File: src/rtl/num_input_ctrl.sv
// num_input_ctrl: producer side of the blocking number-input handshake.
// It debounces the push-button and captures the switch value when a press is
// accepted. It then drives a num_clk rising edge that releases a CPU stalled
// on a read. One press can be held in a pending slot until the CPU reads it.
module num_input_ctrl #(
    parameter int DEBOUNCE_CYCLES = 4,
    parameter int PULSE_CYCLES    = 2
) (
    input  logic       real_clk,
    input  logic       reset,
    input  logic       key_n,
    input  logic [7:0] sw,
    input  logic       block,
    output logic [7:0] num_in,
    output logic       num_clk,
    output logic       pending,
    output logic       overflow,
    output logic       waiting
);

    localparam int DB_W = $clog2(DEBOUNCE_CYCLES + 1);
    localparam int PC_W = $clog2(PULSE_CYCLES + 1);
    localparam logic [DB_W-1:0] DB_LAST = DB_W'(DEBOUNCE_CYCLES - 1);
    localparam logic [PC_W-1:0] PC_LAST = PC_W'(PULSE_CYCLES - 1);

    typedef enum logic [1:0] {IDLE = 2'd0, PULSE = 2'd1, GAP = 2'd2} state_t;

    state_t          state, state_d;
    logic [1:0]      key_sync;
    logic            ks;
    logic            stable;
    logic [DB_W-1:0] db_cnt;
    logic            press_ev;
    logic [PC_W-1:0] pcnt, pcnt_d;
    logic [7:0]      pend_data, pend_data_d, num_in_d;
    logic            num_clk_d, pending_d, overflow_d;
    logic            take_press;

    assign ks = key_sync[1];

    // A press is the cycle in which the debounced level is about to fall.
    // Releases are filtered out because stable must currently be high.
    assign press_ev = stable && (ks != stable) && (db_cnt == DB_LAST);

    assign waiting = block && (state == IDLE) && !pending;

    // Two-flop synchroniser on the raw button. It resets to "released" so
    // that a held key at reset exit looks like one normal debounced press.
    always_ff @(posedge real_clk) begin
        if (reset) key_sync <= 2'b11;
        else       key_sync <= {key_sync[0], key_n};
    end

    // Debounce: accept a new level only after it has been seen unchanged
    // for DEBOUNCE_CYCLES consecutive samples.
    always_ff @(posedge real_clk) begin
        if (reset) begin
            stable <= 1'b1;
            db_cnt <= '0;
        end else if (ks != stable) begin
            if (db_cnt == DB_LAST) begin
                stable <= ks;
                db_cnt <= '0;
            end else begin
                db_cnt <= db_cnt + DB_W'(1);
            end
        end else begin
            db_cnt <= '0;
        end
    end

    // Delivery FSM register and the registered outputs it owns.
    always_ff @(posedge real_clk) begin
        if (reset) begin
            state     <= IDLE;
            pcnt      <= '0;
            num_in    <= 8'h00;
            num_clk   <= 1'b0;
            pending   <= 1'b0;
            pend_data <= 8'h00;
            overflow  <= 1'b0;
        end else begin
            state     <= state_d;
            pcnt      <= pcnt_d;
            num_in    <= num_in_d;
            num_clk   <= num_clk_d;
            pending   <= pending_d;
            pend_data <= pend_data_d;
            overflow  <= overflow_d;
        end
    end

    // Next-state logic. The pending slot is served before a fresh press.
    // A press that is not delivered directly falls through to the slot
    // capture at the bottom. That capture runs in every state, so num_in
    // never changes while a pulse is in progress.
    always_comb begin
        state_d     = state;
        pcnt_d      = pcnt;
        num_in_d    = num_in;
        num_clk_d   = num_clk;
        pending_d   = pending;
        pend_data_d = pend_data;
        overflow_d  = overflow;
        take_press  = 1'b0;

        case (state)
            IDLE: begin
                if (block && pending) begin
                    num_in_d  = pend_data;
                    pending_d = 1'b0;
                    num_clk_d = 1'b1;
                    pcnt_d    = '0;
                    state_d   = PULSE;
                end else if (block && press_ev) begin
                    num_in_d   = sw;
                    num_clk_d  = 1'b1;
                    pcnt_d     = '0;
                    state_d    = PULSE;
                    take_press = 1'b1;
                end
            end
            PULSE: begin
                if (pcnt == PC_LAST) begin
                    num_clk_d = 1'b0;
                    state_d   = GAP;
                end else begin
                    pcnt_d = pcnt + PC_W'(1);
                end
            end
            // One extra low cycle so back-to-back deliveries stay distinct edges.
            GAP:     state_d = IDLE;
            default: state_d = IDLE;
        endcase

        if (press_ev && !take_press) begin
            if (!pending_d) begin
                pend_data_d = sw;
                pending_d   = 1'b1;
            end else begin
                overflow_d = 1'b1;
            end
        end
    end

endmodule
File: config.mk
export PLATFORM = ihp-sg13g2
export DESIGN_NAME = num_input_ctrl
export DESIGN_NICKNAME = d
export VERILOG_FILES = /design/src/rtl/num_input_ctrl.sv
export SDC_FILE = /design/constraint.sdc
export NUM_CORES = 1
export LEC_CHECK = 0
export ABC_AREA = 1
export BUFFER_PORTS_ARGS = -buffer_cell sg13g2_buf_2
export CORE_UTILIZATION = 32
export DETAILED_ROUTE_END_ITERATION = 10
export GPL_TIMING_DRIVEN = 1
export PLACE_DENSITY_LB_ADDON = 0.05
export SLEW_MARGIN = 20
export SYNTH_ARGS = -nofsm -noshare
export SYNTH_HDL_FRONTEND = slang
export SYNTH_SLANG_ARGS = --single-unit
File: constraint.sdc
create_clock -name real_clk -period 1.5 [get_ports real_clk]
set_clock_uncertainty 0.05 [all_clocks]
set_input_delay 0.15 -clock real_clk [delete_from_list [all_inputs] [get_ports real_clk]]
set_output_delay 0.15 -clock real_clk [all_outputs]
set_load 0.02 [all_outputs]
==> impl_metrics.toml, run 1 <==
[grt]
grt_max_degree = 9
grt_pass1_vias = 1126
antenna_found_initial = 0
gr-usage-all-layers_pct = 4.23
grt_first_pass_wirelength_mm = 6.55
grt.overflow.total = 0

[routing]
drc = 0
ant_nets = 0
num_vias = 1048
first_pass_iters = 4
drt_wl_total_mm = 4.04
via_per_inst = 4.92
drt_iter0_drc = 39
wl_per_cell_um = 19.0

[final_layout]
diodes = 0
area_growth_pct = 23.2
stdcell_area_mm2 = 0.00298
drive_gt1_share_pct = 19.2
fin_cells = 213
final_core_util_pct = 41.5
fin_nets = 224

[synthesis]
mappedNetlistArea_mm2 = 0.00242
syn_inst = 145
synth_top_area_share_pct = 58.7
yosys_register_bits = 29
yosys_warnings = 1
synth.distinct_cells = 21
syn_avg_cell_area_um2 = 16.7
post-synth-top-count-cell = "a21oi_1"
synth.largest_area_cell = "dfrbpq_1"
yosysSeqAreaShare_pct = 58.7
netlist_top_cells_area = "dfrbpq_1, a21oi_1, o21ai_1, nor2_1, inv_1"
synth-main-ff-cell = "dfrbpq_1"
synth_common_cells = "a21oi_1, dfrbpq_1, o21ai_1, inv_1, nor2_1"

[worst_setup_path]
crit_path_cell_trace = "nand2_2, nor2b_2, nand2_2, nand2_1, nand2_2, inv_4, buf_1, o21ai_1, a21oi_1"
startpoint = "db_cnt[0]"
r2r_start = "db_cnt[0]"
critical_path.max_fanout = 8
rrSetupSlack_ps = 360
worstSetupPathDepth = 9
crit_top_cell = "nand2_2"
worstPathRequired_ps = 1540
path_buf_inv = 2
crit_end = "num_in[5]"
path_delay_family = "simple AND/OR/NAND/NOR gates"
worst_setup_path_start_kind = "flop"
timing_worst_setup_path_type = "reg2reg"
worstPathArrival_ps = 1180
r2r_cells = 9
timing.rr.end = "num_in[5]"
slowest_stage = "dfrbpq_1"
cp-end-kind = "flop"
critical-path-max-stage-delay_ps = 210

[placement]
dp_hpwl_mm = 3.15
dp_slack_ps = 368
place.gp.congestion = 0.485
dp_cells = 201
port_buffers = 23
placed_area_mm2 = 0.00284

[worst_hold_path]
hp-start = "key_n"
min_path_type = "in2reg"

[floorplanning]
core_mm2 = 0.00719
die_w_um = 122
start_util_pct = 33.7
die_h_um = 122
num_io_pins = 24
die_area_mm2 = 0.0149
well_tap_count = 0
num_rows = 22

[flow_run]
maxCapViolCount = 0

[power_and_ir_drop]
leakage_nw = 270
switchingPower_mw = 0.220
pwr-share-comb_pct = 2.9
power.share.switching_pct = 14.7
power_density_mw_per_mm2 = 503
internal-power_mw = 1.28
clkPwrFrac_pct = 27.8
peakVddDrop_v = 0.00253
seqPwrFrac_pct = 69.3
p_total_mw = 1.50

[clock_tree]
h-tree-depth = 3
cts_buffer_depth = 2
cts_resized = 0
cts_tree = "done"
clk_latency_ps = 220
post-cts-setup-buffers = 0
cts.sink_count = 29
clkTransAtPathRegs_ps = 40
cts_hold_buf = 0
cts_made_buffers = 9
cts-root-buf = "buf_4"

[sta]
hold_viol = 0
finalSetupViolCount = 0
timing.fmax_mhz = 879
worstMarginPinSlew_ps = 208
finalSetupTns_ps = 0
whs_ps = 34.6
min_period_ps = 1140
max-slew-margin-rel_pct = 91.7
post-route-period-util_pct = 75.8
rsz0062_at_grt = "no"
drv_fanout = 0
final-max-slew-violation-count = 0
final.setup.worst_slack_ps = 362

[status]
status = "finished, final reports clean"
state kept, by name (all words and copies together), names as in the netlist:
register,flops
num_in,8
pend_data,8
db_cnt,3
key_sync,2
pcnt,2
state,2
num_clk,1
overflow,1
pending,1
stable,1
cell type report:
| cell class | count | area (um2) |
|---|---|---|
| Sequential cell | 29 | 1420 |
| Clock inverter | 3 | 16.3 |
| Inverter | 19 | 114 |
| Multi-Input combinational cell | 90 | 804 |
| Fill cell | 466 | 4200 |
| Clock buffer | 9 | 131 |
| Timing Repair Buffer | 34 | 288 |
| Tie cell | 29 | 210 |
how the worst min path moves through the flow:
stage / to / slack [ps] / cells past startpoint
2_1_floorplan: key_sync[0] / 200 / 1
3_3_place_gp: key_sync[1] / 210 / 1
3_5_place_dp: key_sync[1] / 210 / 1
4_1_cts: key_sync[0] / 20 / 2
5_1_grt: key_sync[0] / 20 / 2
6_report: key_sync[0] / 30 / 2
cells by family after synthesis:
logic type | after synthesis | synth area share, %
compound gates | 48 | 18.0
xor+xnor | 1 | 0.599
buf+inv | 25 | 7.87
flops | 29 | 58.7
other cells | 1 | 0.300
simple gates | 41 | 14.6
cells in the final DEF, fill, tap and decap left out, drive strengths merged:
cell | Yosys | routed
nand2b | 3 | 3
dfrbpq | 29 | 29
nor2 | 17 | 17
nand3 | 4 | 4
buf | 6 | 43
nand2 | 11 | 11
and2 | 1 | 1
o21ai | 18 | 18
a21oi | 30 | 30
xnor2 | 1 | 1
nor3 | 1 | 1
inv | 19 | 22
nand3b | 1 | 1
nor2b | 2 | 2
tiehi | 1 | 29
and3 | 1 | 1
metal layers:
metal / share of wire (%) / GRT usage [%] / wire [um] / vias to the layer above
Metal4: 0 / 0 / 0 / 0
Metal3: 47 / 6.87 / 1880 / 0
Metal5: 0 / 0 / 0 / -
Metal1: - / - / - / 601
Metal2: 53 / 10.5 / 2160 / 447
power groups by stage:
stage	clock network (mW)	registers (mW)	logic (mW)
floorplan	0	1.05	0.0245
global placement	0	1.05	0.0431
detailed placement	0	1.05	0.0430
CTS	0.437	1.04	0.0430
global route	0.469	1.04	0.0496
finish	0.417	1.04	0.0431
worst register-to-register path, stage delays in order, from the launching register on:
cell	delay [ps]
dfrbpq_1	210
nand2_2	60
nor2b_2	90
nand2_2	80
nand2_1	60
nand2_2	80
inv_4	60
buf_1	160
o21ai_1	80
a21oi_1	70
Note: power is estimated with default switching activity, not from simulation.
==> inputs of run 2 (changes only) <==
==> constraint.sdc (replaced) <==
create_clock -name real_clk -period 1 [get_ports real_clk]
set_clock_uncertainty 0.05 [all_clocks]
set_input_delay 0.1 -clock real_clk [delete_from_list [all_inputs] [get_ports real_clk]]
set_output_delay 0.1 -clock real_clk [all_outputs]
set_load 0.02 [all_outputs]
==> run 2 against run 1 <==
Compared with the run above:
- sequential share of layout area down 1.8 points
- count of clock-buffer cells in the layout unchanged
- flip-flop and latch count unchanged
- die area unchanged
- critical endpoint is now pend_data[1]
- highest routed layer is now Metal4
==> impl_metrics.toml, run 2 (synthesis results as in run 1) <==
[status]
status = "finished, final reports clean"

[final_layout]
reg_top3 = "num_in: 8 flops, pend_data: 8 flops, db_cnt: 3 flops"
fin_nets = 230
diodes = 0
final_core_util_pct = 43.4
drive_gt1_share_pct = 26.5
stdcell_area_mm2 = 0.00312
final_common_cell = "a21oi_1"
layout_common_cells = "a21oi_1, tiehi, buf_2, dfrbpq_1"
area_growth_pct = 28.8
fin_cells = 219

[grt]
grt_first_pass_wirelength_mm = 6.42
grt.overflow.total = 0
grt_pass1_vias = 1144
gr-usage-all-layers_pct = 4.18
grt_max_degree = 9
antenna_found_initial = 0

[worst_setup_path]
startpoint = "state[1]"
r2r_cells = 8
r2r_start = "state[1]"
timing_worst_setup_path_type = "reg2reg"
rrSetupSlack_ps = 20
cp-end-kind = "flop"
worstPathArrival_ps = 1030
timing.rr.end = "pend_data[1]"
worst_setup_path_start_kind = "flop"
critical_path.max_fanout = 6
worstPathRequired_ps = 1050

[worst_hold_path]
min_path_cells = 3
min_path_type = "in2reg"
hold_end = "pend_data[3]"
hp-start = "sw[3]"

[clock_tree]
cts_tree = "done"
cts-root-buf = "buf_4"
clkTransAtPathRegs_ps = 40
cts_buffer_depth = 2
cts_made_buffers = 9
h-tree-depth = 3
cts.sink_count = 29
clk_latency_ps = 220

[routing]
wl_per_cell_um = 18.3
ant_nets = 0
drt_iter0_drc = 53
drc = 0
drt_wl_total_mm = 4.00
num_vias = 1056
first_pass_iters = 4
via_per_inst = 4.82

[sta]
whs_ps = 38.5
rsz0062_at_grt = "yes"
finalSetupTns_ps = 0
min_period_ps = 984
max-slew-margin-rel_pct = 93.5
final-max-slew-violation-count = 0
worstMarginPinSlew_ps = 162
drv_fanout = 0
post-route-period-util_pct = 98.4
timing.fmax_mhz = 1020
final.setup.worst_slack_ps = 15.6
finalSetupViolCount = 0
hold_viol = 0

[placement]
dp_hpwl_mm = 3.07
placed_area_mm2 = 0.00287
place.gp.congestion = 0.493
port_buffers = 23
dp_cells = 200
dp_slack_ps = -25.5

[power_and_ir_drop]
p_total_mw = 2.25
power_density_mw_per_mm2 = 721
peakVddDrop_v = 0.00384
leakage_nw = 265

[flow_run]
maxCapViolCount = 0

[floorplanning]
die_area_mm2 = 0.0149
well_tap_count = 0
die_h_um = 122
num_io_pins = 24
core_mm2 = 0.00719
die_w_um = 122
start_util_pct = 33.7
num_rows = 22
run 2: changes by cell type in the layout (fill, tap and decap cells not counted), sizes merged:
| cell | change |
|---|---|
| dlygate4sd3 | +1 |
| buf | +5 |
run 2: cell type report:
cell class | count | area, um2
clock buffer | 9 | 131
fill | 454 | 4070
multi-input combinational | 90 | 813
sequential | 29 | 1430
tie | 29 | 210
clock inverter | 3 | 16.3
inverter | 19 | 118
timing repair buffer | 40 | 403
run 2: timing repair:
action,CTS,global route
hold buffers,1,0
setup buffers,2,4
resized for setup,2,11
setup endpoints to repair,15,18
pin swaps,0,4
cloned,0,0
hold endpoints to repair,1,0
run 2: worst max path at each step:
stage,to,slack [ps],depth (start not counted)
after global routing,pend_data[4],-60,8
after detailed placement,num_in[4],-30,9
after floorplan,pend_data[5],20,7
final,pend_data[1],20,8
after CTS,pend_data[7],9,8
after global placement,num_in[4],20,9
run 2: critical path: stages (launching register included):
cell and delay [ps]:
dfrbpq_2 190, nor2_2 70, buf_1 80, and3_2 140
nor2_2 40, nand2_2 60, buf_4 110, o21ai_1 60
a21oi_1 70
run 2: power breakdown:
group          switching, mW  internal [mW]
clock                  0.281          0.337
combinational         0.0413         0.0270
sequential           0.00175           1.56
total                  0.324           1.92
run 2: layer usage:
metal	GRT usage, %	vias up	wire, um
Metal1	-	614	-
Metal2	10.2	440	2180
Metal3	6.89	2	1820
Metal4	0	0	2
Metal5	0	-	0
